**config.mk**
```make
export PLATFORM = ihp-sg13g2
export DESIGN_NAME = jtdsp16_do_cache_flat
export DESIGN_NICKNAME = d
export VERILOG_FILES = /design/src/rtl/jtdsp16_do_cache_pkg.sv /design/src/rtl/jtdsp16_do_cache_if.sv /design/src/rtl/jtdsp16_do_mem.sv /design/src/rtl/jtdsp16_do_cache.sv /design/src/flat_wrapper.sv
export SDC_FILE = /design/constraint.sdc
export NUM_CORES = 1
export LEC_CHECK = 0
export BUFFER_PORTS_ARGS = -buffer_cell sg13g2_buf_4
export CAP_MARGIN = 10
export CELL_PAD_IN_SITES_DETAIL_PLACEMENT = 0
export CELL_PAD_IN_SITES_GLOBAL_PLACEMENT = 1
export CORE_UTILIZATION = 49
export CTS_CLUSTER_DIAMETER = 150
export CTS_CLUSTER_SIZE = 5
export DETAILED_ROUTE_END_ITERATION = 10
export GPL_ROUTABILITY_DRIVEN = 0
export PLACE_DENSITY_LB_ADDON = 0.08
export SLEW_MARGIN = 25
export SYNTH_ARGS = -nofsm -noshare
export SYNTH_HDL_FRONTEND = slang
export SYNTH_SLANG_ARGS = --single-unit
```
**constraint.sdc**
```tcl
create_clock -name clk -period 2.46 [get_ports clk]
set_input_delay 0.246 -clock clk [delete_from_list [all_inputs] [get_ports clk]]
set_output_delay 0.246 -clock clk [all_outputs]
set_load 0.05 [all_outputs]
```
**src/rtl/jtdsp16_do_cache_pkg.sv**
```systemverilog
// Shared constants for the DSP16 DO-loop cache: DO operand field widths,
// cache geometry and FSM state encodings.
package jtdsp16_do_cache_pkg;

  localparam int DO_NI_W  = 4;
  localparam int DO_K_W   = 7;
  localparam int DO_DW    = DO_NI_W + DO_K_W;
  localparam int DO_DEPTH = 15;
  localparam int INST_W   = 16;

  localparam logic [1:0] ST_IDLE   = 2'd0;
  localparam logic [1:0] ST_FILL   = 2'd1;
  localparam logic [1:0] ST_REPLAY = 2'd2;

  typedef struct packed {
    logic [DO_NI_W-1:0] ni;
    logic [DO_K_W-1:0]  k;
  } do_req_t;

  function automatic do_req_t unpack_do(input logic [DO_DW-1:0] d);
    do_req_t r;
    r.ni = d[DO_DW-1:DO_K_W];
    r.k  = d[DO_K_W-1:0];
    return r;
  endfunction

endpackage

```
**src/rtl/jtdsp16_do_cache_if.sv**
```systemverilog
// Decoder-side bundle of the DO-loop cache: DO request, instruction stream in,
// replayed stream out, and loop status flags.
interface jtdsp16_do_cache_if
  import jtdsp16_do_cache_pkg::*;
#(
  parameter int DW = 16
) ();

  // Consumption handshake: the decoder takes one instruction word on every clock
  // with cen && inst_adv; the word it takes is cache_dout when cache_en=1, else
  // rom_dout. cache_dout is stable whenever inst_adv or cen is low, so the word
  // presented is always the word that will be consumed.
  logic              do_start;
  logic [DO_DW-1:0]  do_data;
  logic              inst_adv;
  logic [DW-1:0]     rom_dout;
  logic [DW-1:0]     cache_dout;
  logic              cache_en;
  logic              pc_freeze;
  logic              busy;
  logic              fault;
  logic [1:0]        dbg_state;

  modport master (
    output do_start, do_data, inst_adv, rom_dout,
    input  cache_dout, cache_en, pc_freeze, busy, fault, dbg_state
  );

  modport slave (
    input  do_start, do_data, inst_adv, rom_dout,
    output cache_dout, cache_en, pc_freeze, busy, fault, dbg_state
  );

endinterface

```
**src/rtl/jtdsp16_do_mem.sv**
```systemverilog
// Loop-body register file: one synchronous write port, one asynchronous read port.
// Contents are not reset; the controller only reads entries it has filled.
module jtdsp16_do_mem #(
  parameter int DEPTH = 15,
  parameter int DW    = 16,
  parameter int AW    = $clog2(DEPTH)
) (
  input  logic          clk,
  input  logic          we,
  input  logic [AW-1:0] waddr,
  input  logic [DW-1:0] wdata,
  input  logic [AW-1:0] raddr,
  output logic [DW-1:0] rdata
);

  logic [DW-1:0] mem [DEPTH];

  always_ff @(posedge clk) begin
    if (we) mem[waddr] <= wdata;
  end

  assign rdata = mem[raddr];

endmodule

```
**src/rtl/jtdsp16_do_cache.sv**
```systemverilog
// DO-loop instruction cache: captures the NI-word loop body on the first pass
// from ROM and replays it from local storage for the remaining K-1 passes.
module jtdsp16_do_cache
  import jtdsp16_do_cache_pkg::*;
#(
  parameter int DEPTH = DO_DEPTH,
  parameter int DW    = INST_W,
  parameter int KW    = DO_K_W
) (
  input  logic                clk,
  input  logic                rst,
  input  logic                cen,
  jtdsp16_do_cache_if.slave   bus
);

  localparam int AW = $clog2(DEPTH);
  localparam logic [DO_NI_W:0] DEPTH_L = (DO_NI_W+1)'(DEPTH);

  logic [1:0]         state;
  logic [AW-1:0]      wr_ptr;
  logic [AW-1:0]      rd_ptr;
  logic [DO_NI_W-1:0] ni;
  logic [KW-1:0]      cnt;
  logic               cache_valid;
  logic               fault_r;

  do_req_t       req;
  logic [AW-1:0] last_idx;
  logic          req_bad_ni;
  logic          mem_we;
  logic          last_pass;
  logic [KW-1:0] cnt_dec;

  assign req        = unpack_do(bus.do_data);
  assign req_bad_ni = {1'b0, req.ni} > DEPTH_L;
  assign last_idx   = AW'(ni - DO_NI_W'(1));
  // A count of 0 or 1 both mean "this is the final pass"; the counter never wraps.
  assign last_pass  = cnt <= KW'(1);
  assign cnt_dec    = last_pass ? '0 : cnt - KW'(1);
  assign mem_we     = cen && bus.inst_adv && (state == ST_FILL);

  jtdsp16_do_mem #(
    .DEPTH (DEPTH),
    .DW    (DW),
    .AW    (AW)
  ) u_mem (
    .clk   (clk),
    .we    (mem_we),
    .waddr (wr_ptr),
    .wdata (bus.rom_dout),
    .raddr (rd_ptr),
    .rdata (bus.cache_dout)
  );

  always_ff @(posedge clk or posedge rst) begin
    if (rst) begin
      state       <= ST_IDLE;
      wr_ptr      <= '0;
      rd_ptr      <= '0;
      ni          <= '0;
      cnt         <= '0;
      cache_valid <= 1'b0;
      fault_r     <= 1'b0;
    end else if (cen) begin
      fault_r <= 1'b0;
      case (state)
        ST_IDLE: begin
          if (bus.do_start) begin
            if (req.ni != '0 && !req_bad_ni) begin
              ni          <= req.ni;
              cnt         <= KW'(req.k);
              wr_ptr      <= '0;
              cache_valid <= 1'b0;
              state       <= ST_FILL;
            end else if (req.ni == '0 && cache_valid) begin
              cnt    <= KW'(req.k);
              rd_ptr <= '0;
              state  <= ST_REPLAY;
            end else begin
              fault_r <= 1'b1;
            end
          end
        end
        ST_FILL: begin
          if (bus.do_start) fault_r <= 1'b1;
          if (bus.inst_adv) begin
            wr_ptr <= wr_ptr + AW'(1);
            if (wr_ptr == last_idx) begin
              cache_valid <= 1'b1;
              cnt         <= cnt_dec;
              rd_ptr      <= '0;
              state       <= last_pass ? ST_IDLE : ST_REPLAY;
            end
          end
        end
        ST_REPLAY: begin
          if (bus.do_start) fault_r <= 1'b1;
          if (bus.inst_adv) begin
            if (rd_ptr == last_idx) begin
              rd_ptr <= '0;
              cnt    <= cnt_dec;
              if (last_pass) state <= ST_IDLE;
            end else begin
              rd_ptr <= rd_ptr + AW'(1);
            end
          end
        end
        default: state <= ST_IDLE;
      endcase
    end
  end

  // Flags decode straight from the state register so they fall in the same
  // cen that returns to IDLE and clear immediately on the async reset.
  assign bus.cache_en  = (state == ST_REPLAY);
  assign bus.pc_freeze = (state == ST_REPLAY);
  assign bus.busy      = (state != ST_IDLE);
  assign bus.fault     = fault_r;
  assign bus.dbg_state = state;

endmodule
```
**src/flat_wrapper.sv**
```systemverilog
// flat-port wrapper written by rule: the top's interface ports become plain ports
module jtdsp16_do_cache_flat import jtdsp16_do_cache_pkg::*;
#(
  parameter int DEPTH = DO_DEPTH,
  parameter int DW    = INST_W,
  parameter int KW    = DO_K_W
)
  (clk, rst, cen, bus_do_start, bus_do_data, bus_inst_adv, bus_rom_dout, bus_cache_dout, bus_cache_en, bus_pc_freeze, bus_busy, bus_fault, bus_dbg_state);
  jtdsp16_do_cache_if #(.DW(DW)) bus_i ();
  input  logic clk;
  input  logic rst;
  input  logic cen;
  input wire logic [$bits(bus_i.do_start)-1:0] bus_do_start;
  input wire logic [$bits(bus_i.do_data)-1:0] bus_do_data;
  input wire logic [$bits(bus_i.inst_adv)-1:0] bus_inst_adv;
  input wire logic [$bits(bus_i.rom_dout)-1:0] bus_rom_dout;
  output wire logic [$bits(bus_i.cache_dout)-1:0] bus_cache_dout;
  output wire logic [$bits(bus_i.cache_en)-1:0] bus_cache_en;
  output wire logic [$bits(bus_i.pc_freeze)-1:0] bus_pc_freeze;
  output wire logic [$bits(bus_i.busy)-1:0] bus_busy;
  output wire logic [$bits(bus_i.fault)-1:0] bus_fault;
  output wire logic [$bits(bus_i.dbg_state)-1:0] bus_dbg_state;
  assign bus_i.do_start = bus_do_start;
  assign bus_i.do_data = bus_do_data;
  assign bus_i.inst_adv = bus_inst_adv;
  assign bus_i.rom_dout = bus_rom_dout;
  assign bus_cache_dout = bus_i.cache_dout;
  assign bus_cache_en = bus_i.cache_en;
  assign bus_pc_freeze = bus_i.pc_freeze;
  assign bus_busy = bus_i.busy;
  assign bus_fault = bus_i.fault;
  assign bus_dbg_state = bus_i.dbg_state;
  jtdsp16_do_cache #(.DEPTH(DEPTH), .DW(DW), .KW(KW)) u_core (.clk(clk), .rst(rst), .cen(cen), .bus(bus_i));
endmodule
```
Word-level counts from Yosys, hierarchy flattened:

Memory sizes are Yosys's and may differ from the RTL's.
Index checks and enable logic that the tools add are counted.

* flip-flop bits (word level): 23
* memory bits (writable): 240
* input bits: 32
* output and inout bits: 22
* memories: 1

Memory list
* u_core.u_mem.mem: words 15, width 16, rd ports 1, clocked after memory_dff 0, write ports 1, RTL line jtdsp16_do_mem.sv:16 `logic [DW-1:0] mem [DEPTH];`

* $add $sub $neg: 4
* $lt $le $gt $ge: 1
* equal/unequal tests: 14
* mux-type cells: 43
* reductions and logical operators: 16

Operator list (number)
* 7-bit 2-to-1 mux: 8
* 4-bit 2-to-1 mux: 10
* 8-bit AND reduction: 3
* 7-bit one-hot mux with 3 select lines: 1
* 2-bit 2-to-1 mux: 9
* 4-bit one-hot mux with 3 select lines: 1
* 1-bit 2-to-1 mux: 10
* 2-bit inequality test (second input constant): 5
* 4-bit by 1-bit adder with 4-bit output (second input constant): 2
* 4-bit equality test: 2
* 2-bit by 1-bit inequality test with 1-bit output (second input constant): 4
* 4-bit one-hot mux with 2 select lines: 1
* 7-bit by 1-bit less-or-equal comparator with 1-bit output (second input constant): 1
* 7-bit by 1-bit subtractor with 7-bit output (second input constant): 1
* 2-bit one-hot mux with 3 select lines: 1
* 6-bit AND reduction: 1
* 5-bit AND reduction: 1
* 4-bit logical NOT: 1
* 1-bit one-hot mux with 2 select lines: 2
* 4-bit AND reduction: 1
* 2-bit nonzero test: 2
* 4-bit nonzero test: 1
* 4-bit by 1-bit subtractor with 4-bit output (second input constant): 1
* 1-bit logical AND: 3
* other kinds (6): 6

Longest topological paths before layout:

Gate-level depths: netlist (run 1).

* depth after elaboration: 6
* mapped depth: 10

Cells and area by module:

From an unflattened synthesis (run 1), not the netlist that was laid out.

* cell total of the unflattened synthesis: 848
* area, all modules: 23253.3 µm²

By module, submodules not included
* jtdsp16_do_mem: times used 1, cells an instance 682, area each 20553.5 µm²
* jtdsp16_do_cache: times used 1, cells an instance 166, area each 2699.8 µm²

Least setup slack after synthesis (run 1):

OpenSTA, ideal clock, no wires.

* path kind: register to register
* start: reg u_core.state[1], in the netlist u_core.bus.dbg_state[1]
* end: reg u_core.cnt[0]
* library setup time: 0.122 ns
* arrival: 1.424 ns
* data required time: 2.338 ns
* slack: 0.914 ns
* stages on the path, launching flop included: 10
* path buffers: 2
* path through: dfrbpq_1 -> buf_4 -> nand2b_1 -> inv_1 -> a22oi_1 -> nor2b_1 -> and2_2 -> and2_2 -> buf_8 -> mux2_1

* longest elaborated chain between the ends: 3

RTL lines
* start: declaration: RTL line jtdsp16_do_cache.sv:19 `logic [1:0] state;`
* start signal: assignment: RTL line jtdsp16_do_cache.sv:92 `state <= last_pass ? ST_IDLE : ST_REPLAY;`
* 2-bit equality test *
* net bus_cache_en: RTL line flat_wrapper.sv:18 `output wire logic [$bits(bus_i.cache_en)-1:0] bus_cache_en;`
* 2-bit by 1-bit inequality test with 1-bit output (no line) (tied with other cells)
* 8-bit AND reduction (no line)
* end signal: assignment: RTL line jtdsp16_do_cache.sv:71 `cnt <= KW'(req.k);`
* end signal: assignment: RTL line jtdsp16_do_cache.sv:76 `cnt <= KW'(req.k);`
* end signal: assignment: RTL line jtdsp16_do_cache.sv:90 `cnt <= cnt_dec;`
* end: declaration: RTL line jtdsp16_do_cache.sv:23 `logic [KW-1:0] cnt;`

Mark *: on every way through the listed nets, which the timed path passes. The rest lies on a longest branch.
A chain may end at the register's enable or synchronous reset.

Final worst setup path (run 1):

* start: reg u_core.rd_ptr[0]
* end: out bus_cache_dout[12]

* longest elaborated chain between the ends: 1

RTL lines
* start: declaration: RTL line jtdsp16_do_cache.sv:21 `logic [AW-1:0] rd_ptr;`
* start signal: assignment: RTL line jtdsp16_do_cache.sv:104 `rd_ptr <= rd_ptr + AW'(1);`
* memory read 15 x 16 bit
* end: declaration: RTL line flat_wrapper.sv:17 `output wire logic [$bits(bus_i.cache_dout)-1:0] bus_cache_dout;`

No other way between the ends.

==> qor.yml, run 1 <==
antenna_cells: 0
maxSlewViolCount: 0
endpoint_kind: "output port"
reg2reg_slack_ps: 670
arrival_ps: 1870
grt_pass1_vias: 8142
p_per_area_nw_per_um2: 491
period_needed_ps: 2110
dp_slack_ps: 638
power_w: 0.0137
cap_violations: 0
synthXorXnorAreaFrac_pct: 0.759
worst_pin_slew_ps: 481
synth-compound-area-share_pct: 2.82
reg2reg_from: "u_core.bus.dbg_state[1]"
use_metal2_pct: 19.5
cts-root-buf: "buf_8"
antenna_found_initial: 0
core_area_um2: 45700
clock-sinks: 263
rr_worst_depth: 6
drtAntennaViolNets: 0
cp_top_family: "buffers and inverters"
critPathMaxStageDelay_ps: 340
min-delay-start: "bus_do_data[7]"
die-area_um2: 63200
tap_cells: 0
grt-busiest-layer: "Metal2"
cts_inserted_buffers: 62
wl_mm: 40.6
hpwl_mm: 29.9
fin_ws_ps: 345
cellLeakagePower_nw: 1320
grt_use_metal3_pct: 15.3
grt_first_pass_wirelength_mm: 61.4
clk_pin_slew_ps: 20
clock_latency_ps: 330
grt_max_degree: 9
overflow: 0
seq_area_frac_synth_pct: 56.2
drv_fanout: 0
crit_required_ps: 2210
placed_cell_area_um2: 25100
yosysWarnings: 1
dr.pass1.iters: 4
cp_cell_sequence: "buf_1, buf_1, mux4_1, mux4_1, buf_4"
synth_seq_cells: 263
rsz0062_at_grt: "no"
hp-class: "in -> reg"
syn-mean-instance-area_um2: 25.7
hold_viol_final: 0
startpoint_type: "flip-flop"
drc: 0
hold_path_end: "u_core.ni[0]"
syn_to_final_growth_pct: 21.3
syn_inst: 893
synth_comb_area_leader: "multiplexers"
cts_tree: "built"
nets: 1273
ctsResizeCount: 0
yosys.area_share.simple_pct: 4.71
timing.rr.end: "u_core.u_mem.mem[9][8]"
wl_per_cell_um: 32.7
mostFrequentLayoutCell: "dfrbpq_1"
fin_worst_skew_ps: 6.41
critical_path_class: "reg -> out"
slowest_stage: "buf_1"
finalSetupViolCount: 0
fp.dieH_um: 251
clk_path_buf_depth: 3
min_path_cells: 3
rows: 56
yosysUniqueCellTypes: 36
min_period_over_period_pct: 86.0
clock.fmax_mhz: 473
initial_core_util_pct: 50.2
syn-cell-area_um2: 22900
final.setup.tns_ps: 0
cts_setup_buffers: 0
postCtsHoldBufs: 0
numPortBuffers: 53
grt_usage_pct: 8.61
final_area_um2: 27800
synth_mux_area_share_pct: 30.6
ios: 54
final_cell_mix: "dfrbpq_1 (263), mux2_1 (252), tiehi (240)"
fp.dieW_um: 251
vias_per_cell: 5.92
drive_above_1_share_pct: 11.5
maxSlewHeadroom_pct: 80.8
path_max_fanout: 8
status: "completed"
max-vdd-ir-drop_uv: 9540
vias: 7363
dr.first_iter.drc_count: 325
htree_num_levels: 3
cp_num_buf_inv: 3
use_metal4_pct: 0
==> kinds of logic after synthesis <==
logic type / after synthesis
compound gates: 66
buf+inv: 111
simple gates: 124
mux: 316
other cells: 1
xor+xnor: 12
flops: 263
==> per-layer routing <==
metal	up-vias	wire [µm]
Metal2	3369	20700
Metal5	-	0
Metal4	0	214
Metal3	35	19700
Metal1	3959	-
==> worst max-delay path by stage <==
stage / cells past startpoint / startpoint / end / slack, ps
global route: 5 / u_core.rd_ptr[0] / bus_cache_dout[12] / 210
detailed placement: 6 / bus_inst_adv / u_core.u_mem.mem[9][10] / 640
floorplan: 9 / u_core.bus.dbg_state[1] / u_core.cnt[0] / 910
global placement: 6 / bus_inst_adv / u_core.u_mem.mem[11][12] / 680
finish: 5 / u_core.rd_ptr[0] / bus_cache_dout[12] / 350
CTS: 5 / u_core.rd_ptr[0] / bus_cache_dout[12] / 300
==> Yosys cell counts, drive strengths merged <==
cell | count | area, µm²
a21o | 6 | 76.2
a21oi | 23 | 220
a221oi | 1 | 14.5
a22oi | 6 | 65.1
and2 | 23 | 212
and3 | 1 | 12.7
and4 | 2 | 29.0
buf | 99 | 1060
dfrbpq | 263 | 12900
inv | 12 | 72.6
mux2 | 252 | 4570
mux4 | 64 | 2440
nand2 | 31 | 225
nand2b | 10 | 90.7
nand3 | 5 | 45.4
nand3b | 2 | 25.4
nand4 | 4 | 43.5
nor2 | 23 | 174
nor2b | 11 | 99.8
nor3 | 9 | 81.6
nor4 | 2 | 32.7
o21ai | 30 | 272
or2 | 1 | 9.07
tiehi | 1 | 7.26
xnor2 | 7 | 102
xor2 | 5 | 72.6
==> worst register-to-register path, stage delays in order (launching register included) <==
cell and delay [ps]:
dfrbpq_1 260, inv_4 60, and4_1 220, nand3b_1 200, nor2_1 430, buf_1 290
mux2_1 210
==> flip-flops by register name (all words and copies together) (netlist names) <==
register              cells
u_core.u_mem.mem        240
u_core.bus.dbg_state      2
u_core.cnt                7
u_core.rd_ptr             4
u_core.cache_valid        1
u_core.bus.fault          1
u_core.ni                 4
u_core.wr_ptr             4
==> final cells by class <==
class / count / area [µm²]
clock buffer: 65 / 2750
clock inverter: 1 / 7.26
fill: 2159 / 17900
inverter: 12 / 72.6
multi-input combinational: 518 / 8910
sequential: 263 / 12900
tie: 240 / 1740
timing repair buffer: 144 / 1460
==> through the flow <==
step / hold slack, ps / utilization (%) / std cells
global route: 72.9 / 60.9 / 1243
detailed placement: 290 / 54.8 / 1177
floorplan: 272 / - / 1132
CTS: 73.9 / 60.9 / 1243
global placement: 290 / 54.8 / 1177
finish: 98.6 / 60.9 / 1243
==> power breakdown <==
group	switching, W	total (W)	internal, W
Clock	0.00149	0.00503	0.00354
Sequential	0.000160	0.00624	0.00608
Combinational	0.000975	0.00238	0.00140
Total	0.00262	0.0137	0.0110
No activity file was read; power rests on OpenSTA's default activity.
==> run 2: changes to the inputs <==
- CELL_PAD_IN_SITES_DETAIL_PLACEMENT: 0 -> 1
- REMOVE_ABC_BUFFERS: default -> 1
==> run 2 against run 1 <==
Compared with the run above: final area increased by 0.13%; largest power group unchanged; wire length increased by 0.96%; highest routed layer unchanged; maximum frequency decreased by 1.4%.
==> qor.yml, run 2 (same netlist as run 1, synthesis figures left out) <==
finalSetupViolCount: 0
vias: 7418
drc: 0
ctsResizeCount: 0
top_regs: "u_core.u_mem.mem (240), u_core.cnt (7)"
timing.hold.ws_ps: 101
wl_mm: 41.0
arrival_ps: 1900
endpoint_kind: "output port"
wl_per_cell_um: 33.0
min_period_over_period_pct: 87.2
grt_max_degree: 9
max-vdd-ir-drop_uv: 8940
antenna_found_initial: 0
ios: 54
worst_pin_slew_ps: 770
crit_required_ps: 2210
reg2reg_from: "u_core.bus.dbg_state[1]"
core_area_um2: 45700
status: "completed"
fin_worst_skew_ps: 15.3
p_per_area_nw_per_um2: 492
cts_inserted_buffers: 62
overflow: 0
maxSlewHeadroom_pct: 69.3
timing.critical_path.to: "bus_cache_dout[14]"
cap_violations: 0
wl_metal4_um: 212
path_max_fanout: 7
dr.first_iter.drc_count: 346
clock_latency_ps: 340
hold_viol_final: 0
clock-sinks: 263
fin_ws_ps: 314
rows: 56
place_inst: 1178
period_needed_ps: 2150
timing.rr.end: "u_core.u_mem.mem[2][14]"
hp-class: "in -> reg"
dr_wl_metal3_mm: 18.3
finalNonFillerCells: 1244
rr_worst_depth: 6
fp.dieW_um: 251
nets: 1274
htree_num_levels: 3
clock.fmax_mhz: 466
syn_to_final_growth_pct: 21.5
critPathLaunch: "u_core.rd_ptr[0]"
clk_pin_slew_ps: 20
initial_core_util_pct: 50.2
largest_register_ffs: 240
drtAntennaViolNets: 0
grt_usage_pct: 8.72
final.setup.tns_ps: 0
reg2reg_slack_ps: 600
postCtsHoldBufs: 0
final_core_util_pct: 60.9
mostFrequentLayoutCell: "dfrbpq_1"
numPortBuffers: 53
vias_per_cell: 5.96
startpoint_type: "flip-flop"
antenna_cells: 0
cts_setup_buffers: 0
dp_slack_ps: 550
fp.dieH_um: 251
maxSlewViolCount: 0
die-area_um2: 63200
dr.pass1.iters: 4
top_register: "u_core.u_mem.mem"
tap_cells: 0
critical_path_class: "reg -> out"
rsz0062_at_grt: "no"
cts_tree: "built"
wl_metal2_mm: 22.5
grt_first_pass_wirelength_mm: 63.3
cts-root-buf: "buf_8"
grt_pass1_vias: 8498
clk_path_buf_depth: 3
min-delay-start: "bus_do_data[7]"
hpwl_mm: 29.2
final_cell_mix: "dfrbpq_1 (263), mux2_1 (252), tiehi (240)"
drv_fanout: 0
cellLeakagePower_nw: 1220
drive_above_1_share_pct: 11.7
-- run 2: cell count changes in the layout (fill, tap and decap cells not counted) --
cell and delta:
buf_4 +2, buf_1 -1, buf_2 -1, buf_8 +1
-- run 2: worst min path at each step --
stage	endpoint	slack [ps]	cells after the start
6_report	u_core.ni[0]	100	3
5_1_grt	u_core.ni[0]	70	3
4_1_cts	u_core.ni[0]	80	3
3_5_place_dp	u_core.bus.fault	290	2
3_3_place_gp	u_core.bus.fault	290	2
2_1_floorplan	u_core.cache_valid	270	2
-- run 2: power by group --
part	internal (W)	total, W	switching [W]
Clock	0.00354	0.00504	0.00149
Combinational	0.00141	0.00244	0.00102
Sequential	0.00608	0.00624	0.000156
-- run 2: final cells by class --
cell class,instances,area [µm²]
multi-input cells,518,8910
repair buffers,145,1490
flip-flops and latches,263,12900
clock buffers,65,2750
tie cells,240,1740
inverters,12,72.6
fillers,2499,17900
clock inverters,1,7.26
-- run 2: layer usage --
layer / global-route usage [%] / vias up / part of all wire (%)
Metal5: 0 / - / 0
Metal4: 0 / 0 / 0.52
Metal3: 14.0 / 40 / 45
Metal2: 21.6 / 3422 / 55
Metal1: - / 3956 / -
-- run 2: stage by stage --
stage / instance area, µm² / total power [W]
floorplan: 23600 / 0.00840
global placement: 25100 / 0.00869
detailed placement: 25100 / 0.00872
CTS: 27900 / 0.0138
global route: 27900 / 0.0141
finish: 27900 / 0.0137
-- run 2: critical path: stages, from the launching register on --
cell and delay [ps]:
dfrbpq_1 310, buf_1 280, buf_1 320, mux4_1 340
mux4_1 210, buf_4 110
==> run 3: changes to the inputs <==
- CTS_BUF_LIST: default -> sg13g2_buf_4 sg13g2_buf_8
- PLACE_DENSITY_LB_ADDON: 0.08 -> 0.3
==> run 3 against run 2 <==
Compared with the run above: worst setup slack improved by 56 ps; clock-buffer cell count unchanged; clock skew down 2.6 ps; final cell count increased by 0.80%; die area stayed put; clock power shrank 38%; critical path type unchanged.
==> qor.yml, run 3 (same netlist as run 1, synthesis figures left out) <==
status: "completed"
vias: 7526
drv_fanout: 0
clock.fmax_mhz: 479
postCtsHoldBufs: 0
cp_cell_sequence: "buf_1, buf_1, mux4_1, mux4_1, buf_4"
dr.first_iter.drc_count: 341
top_regs: "u_core.u_mem.mem (240), u_core.cnt (7)"
power.internal_w: 0.00943
antenna_found_initial: 0
power_w: 0.0118
clock_latency_ps: 300
clk_pin_slew_ps: 30
largest_register_ffs: 240
ios: 54
clock-sinks: 263
startpoint_type: "flip-flop"
max-vdd-ir-drop_uv: 12600
die-area_um2: 63200
numPortBuffers: 53
hold_path_end: "u_core.ni[0]"
grt_max_degree: 9
fin_worst_skew_ps: 12.8
finalNonFillerCells: 1254
place_inst: 1188
final_area_um2: 26700
nets: 1284
dr.pass1.iters: 4
maxSlewViolCount: 0
seqPwrFrac_pct: 52.6
switchingPower_w: 0.00240
crit_required_ps: 2210
grt_first_pass_wirelength_mm: 64.3
core_area_um2: 45700
rows: 56
p_per_area_nw_per_um2: 443
hpwl_mm: 30.1
rsz0062_at_grt: "no"
reg2reg_from: "u_core.bus.dbg_state[1]"
placed_cell_area_um2: 25200
antenna_cells: 0
period_needed_ps: 2090
sw_frac_of_total_pct: 20.3
timing.rr.end: "u_core.u_mem.mem[9][7]"
cts_setup_buffers: 0
cp_num_buf_inv: 3
cellLeakagePower_nw: 1240
maxSlewHeadroom_pct: 71.5
mostFrequentLayoutCell: "dfrbpq_1"
wl_mm: 41.5
cts_inserted_buffers: 62
min_path_cells: 3
min_period_over_period_pct: 85.0
wl_metal2_mm: 22.2
fillers: 2636
dr_wl_metal3_mm: 18.7
drc: 0
cap_violations: 0
finalSetupViolCount: 0
pwr-share-comb_pct: 20.8
critical_path_class: "reg -> out"
fp.dieW_um: 251
reg2reg_slack_ps: 480
fp.dieH_um: 251
clk_path_buf_depth: 3
endpoint_kind: "output port"
hp-class: "in -> reg"
final.setup.tns_ps: 0
wl_metal4_um: 515
multi_input_area_um2: 8910
grt_usage_pct: 8.82
wl_per_cell_um: 33.1
overflow: 0
top_register: "u_core.u_mem.mem"
htree_num_levels: 3
tap_cells: 0
syn_to_final_growth_pct: 16.4
vias_per_cell: 6.00
ff_latch_area_um2: 12900
rr_worst_depth: 6
ctsResizeCount: 0
min-delay-start: "bus_do_data[7]"
arrival_ps: 1840
clock_power_share_pct: 26.6
initial_core_util_pct: 50.2
final_cell_mix: "dfrbpq_1 (263), mux2_1 (252), tiehi (240)"
cts_tree: "built"
cp_top_family: "buffers and inverters"
critPathMaxStageDelay_ps: 320
hold_viol_final: 0
slowest_stage: "buf_1"
cts-root-buf: "buf_8"
worst_pin_slew_ps: 714
drive_above_1_share_pct: 11.3
drtAntennaViolNets: 0
path_max_fanout: 8
grt_pass1_vias: 8621
-- run 3: metal layers --
metal	GRT usage, %	share of wire (%)	vias to the layer above
Metal1	-	-	3962
Metal2	21.2	54	3518
Metal5	0	0	-
Metal3	14.5	45	46
Metal4	0.110	1.2	0
-- run 3: area by class of cell --
type / instances / share of cell area [%]
tie cells: 240 / 6.53
flip-flops and latches: 263 / 48.3
clock inverters: 1 / 0.0272
clock buffers: 65 / 5.74
inverters: 12 / 0.272
repair buffers: 155 / 5.77
multi-input cells: 518 / 33.4
-- run 3: metrics by stage --
| stage | setup WS (ps) | util, % | hold WS [ps] |
|---|---|---|---|
| floorplan | -435 | - | 272 |
| global placement | 478 | 55.0 | 285 |
| detailed placement | 465 | 55.0 | 289 |
| CTS | 345 | 58.4 | 100 |
| global route | 229 | 58.4 | 100 |
| finish | 370 | 58.4 | 118 |
-- run 3: worst reg2reg max path, stage by stage (launching register included) --
cell and delay (ps):
dfrbpq_1 270, inv_4 60, and4_1 240, nand3b_1 220, nor2_1 590, buf_2 300
mux2_1 190
-- run 3: power by group through the flow --
stage	logic (W)	clock network (W)	registers (W)
after floorplan	0.00191	0	0.00649
after global placement	0.00243	0	0.00627
after detailed placement	0.00245	0	0.00627
after CTS	0.00246	0.00317	0.00622
after global routing	0.00261	0.00335	0.00624
final	0.00245	0.00315	0.00622
-- run 3: worst max-delay path by stage --
stage | from | cells after the start | endpoint | slack [ps]
after floorplan | u_core.rd_ptr[0] | 4 | bus_cache_dout[0] | -440
after global placement | bus_inst_adv | 6 | u_core.u_mem.mem[9][8] | 480
after detailed placement | bus_inst_adv | 6 | u_core.u_mem.mem[9][14] | 460
after CTS | u_core.rd_ptr[1] | 5 | bus_cache_dout[5] | 340
after global routing | u_core.rd_ptr[1] | 5 | bus_cache_dout[10] | 230
final | u_core.rd_ptr[1] | 5 | bus_cache_dout[5] | 370
